--- config.mk ---
export PLATFORM = asap7
export DESIGN_NAME = change_dispenser
export DESIGN_NICKNAME = d
export VERILOG_FILES = /design/src/rtl/vend_pkg.sv /design/src/rtl/coin_inventory.sv /design/src/rtl/change_dispenser.sv
export SDC_FILE = /design/constraint.sdc
export NUM_CORES = 1
export LEC_CHECK = 0
export BUFFER_PORTS_ARGS = -buffer_cell BUFx2_ASAP7_75t_R
export CORE_UTILIZATION = 39
export CORNER = WC
export DETAILED_ROUTE_END_ITERATION = 16
export PLACE_DENSITY = 0.62
export SLEW_MARGIN = 20
export SYNTH_ARGS = -nofsm -noshare
export SYNTH_HDL_FRONTEND = slang
export SYNTH_SLANG_ARGS = --single-unit
--- constraint.sdc ---
# times in ps, capacitances in fF
create_clock -name i_clk -period 380 [get_ports i_clk]
set_input_delay 38 -clock i_clk [delete_from_list [all_inputs] [get_ports i_clk]]
set_output_delay 38 -clock i_clk [all_outputs]
set_load 5 [all_outputs]
--- src/rtl/vend_pkg.sv ---
// Shared vending-datapath types: coin identifiers, coin values in nickel units,
// and the change-dispenser state encoding.
package vend_pkg;

  typedef enum logic [1:0] {
    NONE    = 2'd0,
    NICKEL  = 2'd1,
    DIME    = 2'd2,
    QUARTER = 2'd3
  } coin_e;

  typedef enum logic [1:0] {
    IDLE   = 2'd0,
    SELECT = 2'd1,
    PULSE  = 2'd2,
    DONE   = 2'd3
  } cd_state_e;

  localparam int unsigned NICKEL_U  = 1;
  localparam int unsigned DIME_U    = 2;
  localparam int unsigned QUARTER_U = 5;

  function automatic int unsigned coin_value(coin_e c);
    case (c)
      QUARTER: return QUARTER_U;
      DIME:    return DIME_U;
      NICKEL:  return NICKEL_U;
      default: return 0;
    endcase
  endfunction

endpackage

--- src/rtl/coin_inventory.sv ---
// Single-denomination coin counter: reloads to INIT on load, counts down on dec,
// saturating at zero.
module coin_inventory #(
  parameter int unsigned WIDTH = 4,
  parameter int unsigned INIT  = 0
) (
  input  logic             clk,
  input  logic             rst_n,
  input  logic             load,
  input  logic             dec,
  output logic [WIDTH-1:0] cnt,
  output logic             empty
);

  always_ff @(posedge clk or negedge rst_n) begin
    if (!rst_n) begin
      cnt <= WIDTH'(INIT);
    end else if (load) begin
      cnt <= WIDTH'(INIT);
    end else if (dec && (cnt != '0)) begin
      cnt <= cnt - WIDTH'(1);
    end
  end

  assign empty = (cnt == '0);

endmodule

--- src/rtl/change_dispenser.sv ---
// Greedy change pay-out: quarters, then dimes, then nickels, one coin at a time
// through a pulse/ack hopper handshake with a sticky timeout fault.
module change_dispenser
  import vend_pkg::*;
#(
  parameter int unsigned AMT_W   = 3,
  parameter int unsigned CNT_W   = 4,
  parameter int unsigned Q_INIT  = 4,
  parameter int unsigned D_INIT  = 8,
  parameter int unsigned N_INIT  = 8,
  parameter int unsigned ACK_TMO = 15
) (
  input  logic             i_clk,
  input  logic             i_rst_n,
  input  logic             i_req,
  input  logic [AMT_W-1:0] i_amount,
  input  logic             i_refill,
  input  logic             i_hop_ack,
  output logic             o_quarter,
  output logic             o_dime,
  output logic             o_nickel,
  output logic             o_busy,
  output logic             o_done,
  output logic             o_short,
  output logic             o_fault,
  output logic [AMT_W-1:0] o_remain,
  output logic [CNT_W-1:0] o_q_cnt,
  output logic [CNT_W-1:0] o_d_cnt,
  output logic [CNT_W-1:0] o_n_cnt
);

  localparam int unsigned TMO_W = (ACK_TMO > 1) ? $clog2(ACK_TMO) : 1;

  cd_state_e        state;
  coin_e            coin;
  coin_e            pick;
  logic [AMT_W-1:0] rem;
  logic [TMO_W-1:0] tmo_cnt;
  logic             shrt;
  logic             fault;
  logic             q_empty, d_empty, n_empty;
  logic             accept, load, ack_hit;

  assign accept  = (state == IDLE) && i_req && !fault;
  assign load    = (state == IDLE) && i_refill && !accept;
  assign ack_hit = (state == PULSE) && i_hop_ack;

  coin_inventory #(.WIDTH(CNT_W), .INIT(Q_INIT)) u_q_inv (
    .clk(i_clk), .rst_n(i_rst_n), .load(load),
    .dec(ack_hit && (coin == QUARTER)), .cnt(o_q_cnt), .empty(q_empty)
  );

  coin_inventory #(.WIDTH(CNT_W), .INIT(D_INIT)) u_d_inv (
    .clk(i_clk), .rst_n(i_rst_n), .load(load),
    .dec(ack_hit && (coin == DIME)), .cnt(o_d_cnt), .empty(d_empty)
  );

  coin_inventory #(.WIDTH(CNT_W), .INIT(N_INIT)) u_n_inv (
    .clk(i_clk), .rst_n(i_rst_n), .load(load),
    .dec(ack_hit && (coin == NICKEL)), .cnt(o_n_cnt), .empty(n_empty)
  );

  // rem==0 fails every compare, so NONE here covers both "finished" and "short"
  always_comb begin
    pick = NONE;
    if ((32'(rem) >= QUARTER_U) && !q_empty) begin
      pick = QUARTER;
    end else if ((32'(rem) >= DIME_U) && !d_empty) begin
      pick = DIME;
    end else if ((32'(rem) >= NICKEL_U) && !n_empty) begin
      pick = NICKEL;
    end
  end

  always_ff @(posedge i_clk or negedge i_rst_n) begin
    if (!i_rst_n) begin
      state   <= IDLE;
      coin    <= NONE;
      rem     <= '0;
      tmo_cnt <= '0;
      shrt    <= 1'b0;
      fault   <= 1'b0;
    end else begin
      case (state)
        IDLE: begin
          if (accept) begin
            rem   <= i_amount;
            shrt  <= 1'b0;
            state <= SELECT;
          end
        end
        SELECT: begin
          if (rem == '0) begin
            state <= DONE;
          end else if (pick == NONE) begin
            shrt  <= 1'b1;
            state <= DONE;
          end else begin
            coin    <= pick;
            tmo_cnt <= '0;
            state   <= PULSE;
          end
        end
        PULSE: begin
          if (i_hop_ack) begin
            coin  <= NONE;
            rem   <= rem - AMT_W'(coin_value(coin));
            state <= SELECT;
          end else if (tmo_cnt == TMO_W'(ACK_TMO - 1)) begin
            coin  <= NONE;
            fault <= 1'b1;
            shrt  <= 1'b1;
            state <= DONE;
          end else begin
            tmo_cnt <= tmo_cnt + TMO_W'(1);
          end
        end
        DONE: begin
          state <= IDLE;
        end
        default: begin
          state <= IDLE;
        end
      endcase
    end
  end

  assign o_quarter = (coin == QUARTER);
  assign o_dime    = (coin == DIME);
  assign o_nickel  = (coin == NICKEL);
  assign o_busy    = (state != IDLE);
  assign o_done    = (state == DONE);
  assign o_short   = shrt;
  assign o_fault   = fault;
  assign o_remain  = rem;

endmodule
==> results of run 1 <==
metrics by stage:
| step | hold slack [ps] | util [%] |
|---|---|---|
| floorplan | -4.84 | - |
| global placement | 66.2 | 49.8 |
| detailed placement | 66.6 | 49.8 |
| CTS | 5.40 | 52.3 |
| global route | 7.12 | 53.0 |
| finish | 7.77 | 53.0 |
metal layers:
metal | track usage, % | vias to the layer above | wire length, µm
M5 | 2.07 | 0 | 17
M2 | 13.9 | 1003 | 176
M6 | 0 | 0 | 0
M1 | - | 712 | -
M3 | 12.2 | 108 | 226
M7 | 0 | - | 0
M4 | 1.18 | 21 | 41
worst register-to-register path: cells and delay by family, from the launching register on:
family,cells,stage delay [ps]
DFF,1,137
buffers and inverters,1,57
and+or+nand+nor,2,74
AOI/OAI and AO/OA,2,111
final cells by class:
cell class | instances | area, µm² | area share, %
timing repair buffer | 68 | 5.06 | 16.5
clock buffer | 4 | 0.423 | 1.38
inverter | 32 | 1.56 | 5.08
sequential | 25 | 9.48 | 30.8
tie | 25 | 1.09 | 3.56
multi-input combinational | 103 | 11.5 | 37.4
tap | 56 | 1.63 | 5.31
timing repair:
action,CTS,global route
setup buffers,5,4
hold buffers,6,0
resized for setup,5,6
hold endpoints to repair,20,0
pin swaps,4,8
setup endpoints to repair,11,11
synth_stat cells, drive strengths merged:
library cell and instances:
OR2 4, NAND2 11, OR3 6, OR4 2, OA22 1, AO32 2
AO221 3, BUF 7, AND2 9, OA222 1, INV 32, XNOR2 3
OAI21 7, NOR3 1, NOR2 8, AO21 9, OA211 2, AND4 7
DFFASRHQN 25, TIEHI 1, AND3 11, AOI21 3, OA21 6, FA 1
AOI22 2, OAI22 1, AND5 2, AOI211 1
power breakdown:
part           total, µW  switching, µW  leakage (µW)  internal [µW]
combinational        239            133         0.271            106
sequential           100           19.0        0.0567           81.3
clock               33.0           17.9       0.00707           15.1
total                373            170         0.335            202
sequential cells by signal (all words and copies together), names as in the netlist:
register,count
tmo_cnt,4
u_d_inv.cnt,4
u_n_inv.cnt,4
u_q_inv.cnt,4
o_remain,3
coin,2
state,2
o_fault,1
o_short,1
placed cells by master (no fill, tap or decap), types with 2 or more instances in the layout:
cell type    count
OR3x1            6
AOI22x1          2
OA211x2          2
OR4x1            2
OA21x2           6
AND5x2           2
INVx2            2
AOI21x1          3
OAI21x1          7
AND2x2           8
NAND2x1         10
NOR2x1           7
AND3x1           9
BUFx2           64
OR2x2            3
AND4x2           3
AO32x1           2
AO21x1           9
BUFx3            7
DFFASRHQNx1     25
INVx1           28
AO221x1          3
TIEHIx1         25
AND4x1           4
XNOR2x2          2
cell families after synthesis:
family / share of synthesized area [%]
buf+inv: 10.8
fa+ha+maj: 0.879
simple gates: 26.2
flops: 40.8
xor+xnor: 2.13
compound gates: 19.0
other cells: 0.188
worst min path at each step:
| stage | end | slack, ps | cells past startpoint |
|---|---|---|---|
| floorplan | u_d_inv.cnt[3] | -5 | 0 |
| finish | state[1] | 8 | 3 |
| detailed placement | tmo_cnt[1] | 67 | 1 |
| global placement | tmo_cnt[0] | 66 | 1 |
| CTS | state[1] | 5 | 3 |
| global route | o_remain[2] | 7 | 4 |
==> run metrics, run 1 <==
Mapped Area=~23 µm²; r2r setup slk=2 ps; Slowest Stage Delay on Critical Path=about 140 ps; Die X=between 9 and 10 µm; max-slew violations=0; root buffer cell=BUFx2; all-layer global routing usage=6.04%; RSZ-0062 raised after global routing=true; sequential area share after synthesis=40.8%; Yosys Warn Count=1; Worst Skew=roughly 7.3 ps; Area growth syn-to-layout=32.3%; Max-Cap Viols=0; # fillers=~340; Critical Path RT=between 400 and 500 ps; router iterations before antenna repair=4; top post-synthesis cells by area=DFFASRHQNx1 (41%), INVx1 (5.6%), NAND2x1 (4.1%); DRT Wirelength=462 µm; reg2reg end=coin[0]; CTS tree=done; Min-Delay Path Class=in -> reg; largest net degree at the start of global routing=16; hold path start=i_hop_ack; Syn Area/Cell=approximately 0.14 µm²; number of port buffers=29; Yosys top cell area share=40.8%; Arr. time, crit path=451 ps; Detailed Place HPWL=360 µm; n_diodes=0; cells on worst reg2reg path=5; Worst-Margin Slew=around 110 ps; worst skew pair latency=~74 ps; top cell type by total area after synthesis=DFFASRHQNx1; CP Launch Point=state[1]; drt wl/cell=1.48 µm; number of global-route vias before repair=approximately 1,700; CTS buffer count=3; Netlist cell types=36; outcome=finished, final reports clean; Layout Cells excl Fill=313; vias per cell=5.89; total leakage power=~0.34 µW; Peak VDD IR=approximately 0.0029 V; # clock sinks=25; Total Power=373 µW; Max FO, Critical Path=7; FMAX=roughly 2.6 GHz; Crit-path slowest cell=DFFASRHQNx1; crit path kind=reg -> reg; die area=94.4 µm²; worst slack, placed=-2.07 ps; Rows=28; period utilization=99.6%; area post-placement=28.9 µm²; CP endpoint=coin[0]; most frequent CP cell=AO221x1; Post-Syn Instances=168; Clock Path Buffers=2; gr ovfl total=0; CP bufs+invs=1; ratio of cells with drive above 1 in the final layout=42.8%; fin worst setup slack=1.57 ps; global-route wire length before repair=753 µm; Final Setup Violations=0; H-tree depth=1; Placeable Area=58.0 µm²; Final Hold Fails=0; post-layout instance area=30.7 µm²; DP Cell Count=294; worst reg2reg startpoint=state[1]; CP endpoint kind=flip-flop; Initial DRC Count=21; initial core utilization=~40%; min cycle time layout=378 ps; Ports=30; Top delay family on crit path=flip-flops; Antenna Violating Nets Remaining=0; WP depth=5; Die Height=9.72 µm; Slew Limit Headroom=66.5%; Vias=1,844; Yosys reg bits=25; CP startpoint kind=flip-flop; PD cells=~12,000 mW/mm²; Setup TNS Final=0 ps; # DRC=0; Clk pin slew, worst setup/hold paths=~64 ps; critical-path cell list=BUFx3 -> NAND2x1 -> NOR3x1 -> AO221x1 -> AO221x1; Net count, final=267; GPL Wtd Cong=around 0.56
Note: power is estimated with default switching activity, not from simulation.
==> inputs of run 2 (changes only) <==
--- a/config.mk
+++ b/config.mk
@@ -9,7 +9,8 @@
 export CORE_UTILIZATION = 39
 export CORNER = WC
 export DETAILED_ROUTE_END_ITERATION = 16
-export PLACE_DENSITY = 0.62
+export PLACE_DENSITY = 0.6
+export REMOVE_ABC_BUFFERS = 1
 export SLEW_MARGIN = 20
 export SYNTH_ARGS = -nofsm -noshare
 export SYNTH_HDL_FRONTEND = slang
==> constraint.sdc (replaced) <==
# times in ps, capacitances in fF
create_clock -name i_clk -period 470 [get_ports i_clk]
set_input_delay 47 -clock i_clk [delete_from_list [all_inputs] [get_ports i_clk]]
set_output_delay 47 -clock i_clk [all_outputs]
set_load 5 [all_outputs]
==> run metrics, run 2 (synthesis results as in run 1) <==
CP startpoint kind=flip-flop (unchanged); worst skew pair latency=74 ps (about the same); Vias=1,620 (was 1,844); grt M3 use=10.5% (was 12.2%); Critical Path RT=541 ps (was 452 ps); CP endpoint kind=flip-flop (unchanged); Die Height=9.72 µm (unchanged); gr ovfl total=0 (unchanged); fin worst setup slack=59.8 ps (was 1.57 ps); number of port buffers=29 (unchanged); M4 usage=1.73% (was 1.18%); period utilization=87.3% (was 99.6%); H-tree depth=1 (unchanged); Clock Path Buffers=2 (unchanged); min cycle time layout=410 ps (was 378 ps); vias per cell=5.79 (was 5.89); Final Hold Fails=0 (unchanged); PD cells=9550 mW/mm² (was 12,100 mW/mm²); Detailed Place HPWL=324 µm (was 360 µm); drt wl/cell=1.46 µm (was 1.48 µm); Peak VDD IR=0.00206 V (was 0.00291 V); total leakage power=0.275 µW (was 0.335 µW); largest net degree at the start of global routing=26 (was 16); # clock sinks=25 (unchanged); Antenna Violating Nets Remaining=0 (unchanged); Net count, final=234 (was 267); Die X=9.72 µm (unchanged); RSZ-0062 raised after global routing=false (was true); outcome=finished, final reports clean (unchanged); number of global-route vias before repair=1,535 (was 1,656); most used routing layer=M2 (unchanged); minimum hold slack=11.8 ps (was 7.77 ps); root buffer cell=BUFx2 (unchanged); worst slack, placed=64.7 ps (was -2.07 ps); Max FO, Critical Path=4 (was 7); Ports=30 (unchanged); Worst-Margin Slew=173 ps (was 107 ps); all-layer global routing usage=5.48% (was 6.04%); DRT Wirelength=410 µm (was 462 µm); worst reg2reg startpoint=coin[1] (was state[1]); Arr. time, crit path=481 ps (was 451 ps); Slew Limit Headroom=45.9% (was 66.5%); # fillers=336 (unchanged); M2 usage=12.9% (was 13.9%); router iterations before antenna repair=2 (was 4); Area growth syn-to-layout=19.5% (was 32.3%); Storage cell area=9.48 µm² (unchanged); CTS tree=done (unchanged); Final Setup Violations=0 (unchanged); max-slew violations=0 (unchanged); Rows=28 (unchanged); crit path kind=reg -> reg (unchanged); Min-Delay Path Class=in -> async (was in -> reg); # DRC=0 (unchanged); Max-Cap Viols=0 (unchanged); # resized after CTS=0 (was 5); footprint of the multi-input gates=11.2 µm² (was 11.5 µm²); Initial DRC Count=29 (was 21); most frequent cells in the layout=BUFx2 (39), INVx1 (30), DFFASRHQNx1 (25), TIEHIx1 (25), NAND2x1 (11) (was BUFx2 (64), INVx1 (28), DFFASRHQNx1 (25), TIEHIx1 (25), NAND2x1 (10)); die area=94.4 µm² (unchanged); Placeable Area=58.0 µm² (unchanged); initial core utilization=40.1% (unchanged); global-route wire length before repair=684 µm (was 753 µm); Setup TNS Final=0 ps (unchanged); r2r setup slk=60 ps (was 2 ps); n_diodes=0 (unchanged); ratio of cells with drive above 1 in the final layout=31.7% (was 42.8%); cells on worst reg2reg path=8 (was 5); reg2reg end=o_remain[2] (was coin[0]); Clk pin slew, worst setup/hold paths=65 ps (was 64 ps); FMAX=2.44 GHz (was 2.64 GHz); CTS buffer count=3 (unchanged); most common cell after layout, fill and taps aside=BUFx2 (unchanged); Worst Skew=6.95 ps (was 7.26 ps); GPL Wtd Cong=0.536 (was 0.563)
[run 2: stage by stage]
stage / cells / cell area (µm²) / total power, µW / util, %
3_5_place_dp: 273 / 27.2 / 246 / 47.0
5_1_grt: 280 / 27.7 / 277 / 47.9
6_report: 280 / 27.7 / 265 / 47.9
4_1_cts: 280 / 27.7 / 267 / 47.9
3_3_place_gp: 273 / 27.2 / 245 / 47.0
2_1_floorplan: 185 / 23.3 / 213 / -
[run 2: critical path, stage by stage, from the launching register on]
cell and delay (ps):
DFFASRHQNx1 126, INVx1 28, AND2x2 42, INVx1 22, FAx1 39, XNOR2x2 66
OR3x1 49, OAI21x1 16, AOI22x1 19
[run 2: worst max-delay path by stage]
stage / startpoint / to / cells after the start
5_1_grt: coin[1] / o_remain[1] / 7
2_1_floorplan: coin[1] / o_remain[2] / 8
3_5_place_dp: coin[1] / o_remain[2] / 8
6_report: coin[1] / o_remain[2] / 8
3_3_place_gp: coin[1] / o_remain[2] / 8
4_1_cts: coin[1] / o_remain[2] / 8
[run 2: cell type report]
class	count	share of cell area, %
clock buffer	4	1.05
inverter	32	5.41
multi-input combinational	103	40.4
sequential	25	34.2
tap	56	5.89
tie	25	3.94
timing repair buffer	35	9.20
[run 2: timing repair]
action	4_1_cts	5_1_grt
endpoints found under the hold margin	24	0
setup buffers	0	0
endpoints found under the setup margin	0	0
hold buffers	3	0
[run 2: report_power, final]
| part | switching [µW] | internal (µW) | leakage (µW) |
|---|---|---|---|
| clock | 14.6 | 6.78 | 0.00377 |
| combinational | 89.6 | 64.2 | 0.214 |
| sequential | 23.9 | 65.7 | 0.0567 |
| total | 128 | 137 | 0.275 |
[run 2: per-layer routing]
metal	part of all wire [%]	wire length, µm
M7	0	0
M6	0	0
M5	3.4	14
M4	6.3	26
M3	47	192
M2	43	177
==> inputs of run 3 (changes only) <==
--- a/config.mk
+++ b/config.mk
@@ -5,6 +5,7 @@
 export SDC_FILE = /design/constraint.sdc
 export NUM_CORES = 1
 export LEC_CHECK = 0
+export ABC_AREA = 1
 export BUFFER_PORTS_ARGS = -buffer_cell BUFx2_ASAP7_75t_R
 export CORE_UTILIZATION = 39
 export CORNER = WC
==> run metrics, run 3 <==
top post-synthesis cells by area=DFFASRHQNx1 (38%), NAND2x1 (12%), NOR2x1 (8.0%) (was DFFASRHQNx1 (41%), INVx1 (5.6%), NAND2x1 (4.1%)); switching pwr=175 µW (was 128 µW); DRT Wirelength=456 µm (was 410 µm); CTS tree=done (unchanged); Compound-Gate Fraction of Synth Area=21.4% (was 19.0%); n_diodes=0 (unchanged); ratio of cells with drive above 1 in the final layout=27.6% (was 31.7%); # resized after CTS=0 (unchanged); Max-Cap Viols=0 (unchanged); router iterations before antenna repair=2 (unchanged); Syn Area/Cell=0.129 µm² (was 0.138 µm²); # clock sinks=25 (unchanged); main combinational cell family by area after synthesis=simple AND/OR/NAND/NOR gates (unchanged); Yosys Warn Count=1 (unchanged); most used routing layer=M2 (unchanged); Min-Delay Path Class=in -> async (unchanged); total leakage power=0.296 µW (was 0.275 µW); Vias=1,787 (was 1,620); sequential area share after synthesis=37.6% (was 40.8%); Arr. time, crit path=477 ps (was 481 ps); Clk pin slew, worst setup/hold paths=74 ps (was 65 ps); min cycle time layout=419 ps (was 410 ps); FMAX=2.39 GHz (was 2.44 GHz); gr ovfl total=0 (unchanged); Layout Cells excl Fill=315 (was 280); Clock Power Share=6.8% (was 8.1%); fin worst setup slack=50.7 ps (was 59.8 ps); PD cells=10,900 mW/mm² (was 9550 mW/mm²); number of global-route vias before repair=1,693 (was 1,535); most numerous cell in the Yosys netlist=NAND2x1 (was INVx1); sequential power share=27.5% (was 33.8%); Crit-path slowest cell=DFFASRHQNx1 (unchanged); most frequent cells in the layout=BUFx2 (39), NAND2x1 (34), INVx1 (26) (was BUFx2 (39), INVx1 (30), DFFASRHQNx1 (25), TIEHIx1 (25), NAND2x1 (11)); DP Cell Count=309 (was 273); Rows=29 (was 28); Placeable Area=62.6 µm² (was 58.0 µm²); Die Height=10.0 µm (was 9.72 µm); top cell type by total area after synthesis=DFFASRHQNx1 (unchanged); Detailed Place HPWL=371 µm (was 324 µm); GPL Wtd Cong=0.521 (was 0.536); synthesized-area fraction occupied by adder cells=0.809% (was 0.879%); H-tree depth=1 (unchanged); grt M3 use=11.0% (was 10.5%); max-slew violations=0 (unchanged); Comb pwr share=65.7% (was 58.1%); setup bufs post-CTS=0 (unchanged); crit path kind=reg -> reg (unchanged); Antenna Violating Nets Remaining=0 (unchanged); xor/xnor share of the synthesized area=1.27% (was 2.13%); CP startpoint kind=flip-flop (unchanged); Worst-Margin Slew=178 ps (was 173 ps); drt wl/cell=1.45 µm (was 1.46 µm); Yosys top cell area share=37.6% (was 40.8%); most common cell after layout, fill and taps aside=BUFx2 (unchanged); critical-path cell list=INVx1 -> NOR2x1 -> NAND3x1 -> AOI21x1 -> AOI21x1 -> NAND2x1 -> NAND2x1 (was INVx1 -> AND2x2 -> INVx1 -> FAx1 -> XNOR2x2 -> OR3x1 -> OAI21x1 -> AOI22x1); synth cell count leaders=NAND2x1 (34), INVx1 (26), DFFASRHQNx1 (25), NOR2x1 (23), OAI21x1 (15) (was INVx1 (30), DFFASRHQNx1 (25), NAND2x1 (11), AND3x1 (10)); CP endpoint kind=flip-flop (unchanged); Net count, final=267 (was 234); Critical Path RT=528 ps (was 541 ps); simple logic cell fraction of the synthesized area=30.0% (was 26.2%); Worst Skew=9.35 ps (was 6.95 ps); die area=101 µm² (was 94.4 µm²); RSZ-0062 raised after global routing=false (unchanged); Area growth syn-to-layout=20.4% (was 19.5%); root buffer cell=BUFx2 (unchanged); Netlist cell types=25 (was 36); all-layer global routing usage=5.85% (was 5.48%); outcome=finished, final reports clean (unchanged); # DRC=0 (unchanged); CTS buffer count=3 (unchanged); Total Power=331 µW (was 265 µW); Setup TNS Final=0 ps (unchanged); Slowest Stage Delay on Critical Path=121 ps (was 126 ps); Die X=10.0 µm (was 9.72 µm); Int Power=156 µW (was 137 µW); Peak VDD IR=0.00221 V (was 0.00206 V); worst skew pair latency=78 ps (was 74 ps); async set-reset flop share out of synthesis=100% (unchanged); Final Hold Fails=0 (unchanged); worst slack, placed=53.5 ps (was 64.7 ps); period utilization=89.2% (was 87.3%); Synth Flop Type=DFFASRHQNx1 (unchanged); M4 usage=1.84% (was 1.73%); Ports=30 (unchanged); Initial DRC Count=22 (was 29); Sw Ratio=52.8% (was 48.3%); initial core utilization=40.3% (was 40.1%); Max FO, Critical Path=5 (was 4); vias per cell=5.67 (was 5.79); Clock Path Buffers=2 (unchanged); hold_buf cts=2 (was 3); largest net degree at the start of global routing=26 (unchanged); M2 usage=13.8% (was 12.9%); Final Setup Violations=0 (unchanged); Mapped Area=25.2 µm² (was 23.2 µm²); global-route wire length before repair=757 µm (was 684 µm); number of port buffers=29 (unchanged); minimum hold slack=7.62 ps (was 11.8 ps); Post-Syn Instances=195 (was 168); Slew Limit Headroom=44.4% (was 45.9%); Yosys reg bits=25 (unchanged)
==> run 3: routing by layer <==
layer / up-vias / routed length [µm]
M7: - / 0
M6: 0 / 0
M5: 0 / 14
M4: 17 / 43
M3: 77 / 210
M2: 986 / 187
M1: 707 / -
==> run 3: critical path: cells and delay by family, from the launching register on <==
family          cells  cell delay, ps
buf+inv             1              46
flops               1             121
compound gates      2             110
simple gates        4             123
==> run 3: logic make-up (layout without fill, tap and decap cells) <==
kind of cell,count (synthesis),in the layout
AO/OA/AOI/OAI,50,50
other,1,25
flip-flops,25,25
adder cells (fa/ha/maj),1,1
AND/OR/NAND/NOR,80,80
buffers and inverters,36,74
XOR/XNOR,2,2
==> run 3: per-stage QoR <==
stage               area [µm²]  util (%)
finish                    30.4      48.5
global placement          29.9      47.8
global route              30.4      48.5
floorplan                 25.7         -
detailed placement        29.9      47.8
CTS                       30.4      48.5
==> run 3: path summary, 6_finish.rpt <==
| check | start | end | slack, ps | depth (start not counted) |
|---|---|---|---|---|
| worst min register to register | o_short | o_short | 84 | 1 |
| max in group asynchronous | i_rst_n | u_q_inv.cnt[2] | 372 | 2 |
| worst max register to register | tmo_cnt[0] | tmo_cnt[0] | 51 | 7 |
| worst min-delay path | i_rst_n | u_n_inv.cnt[0] | 8 | 2 |
| min in group i_clk | i_amount[0] | o_remain[0] | 11 | 4 |
| worst max-delay path | tmo_cnt[0] | tmo_cnt[0] | 51 | 7 |
==> run 3: layout make-up <==
cell class / count / area, µm²
inverters: 34 / 1.68
multi-input cells: 133 / 13.5
clock inverters: 1 / 0.0875
tie cells: 25 / 1.09
repair buffers: 36 / 2.62
well taps: 58 / 1.69
clock buffers: 3 / 0.219
fillers: 359 / 32.2
flip-flops and latches: 25 / 9.48
==> run 3: power by group through the flow <==
stage | clock network [µW] | registers, µW | logic (µW)
after global routing | 24.1 | 92.2 | 229
after detailed placement | 0 | 92.3 | 219
after floorplan | 0 | 92.4 | 176
after CTS | 22.8 | 90.9 | 219
after global placement | 0 | 91.9 | 218
final | 22.5 | 90.8 | 217
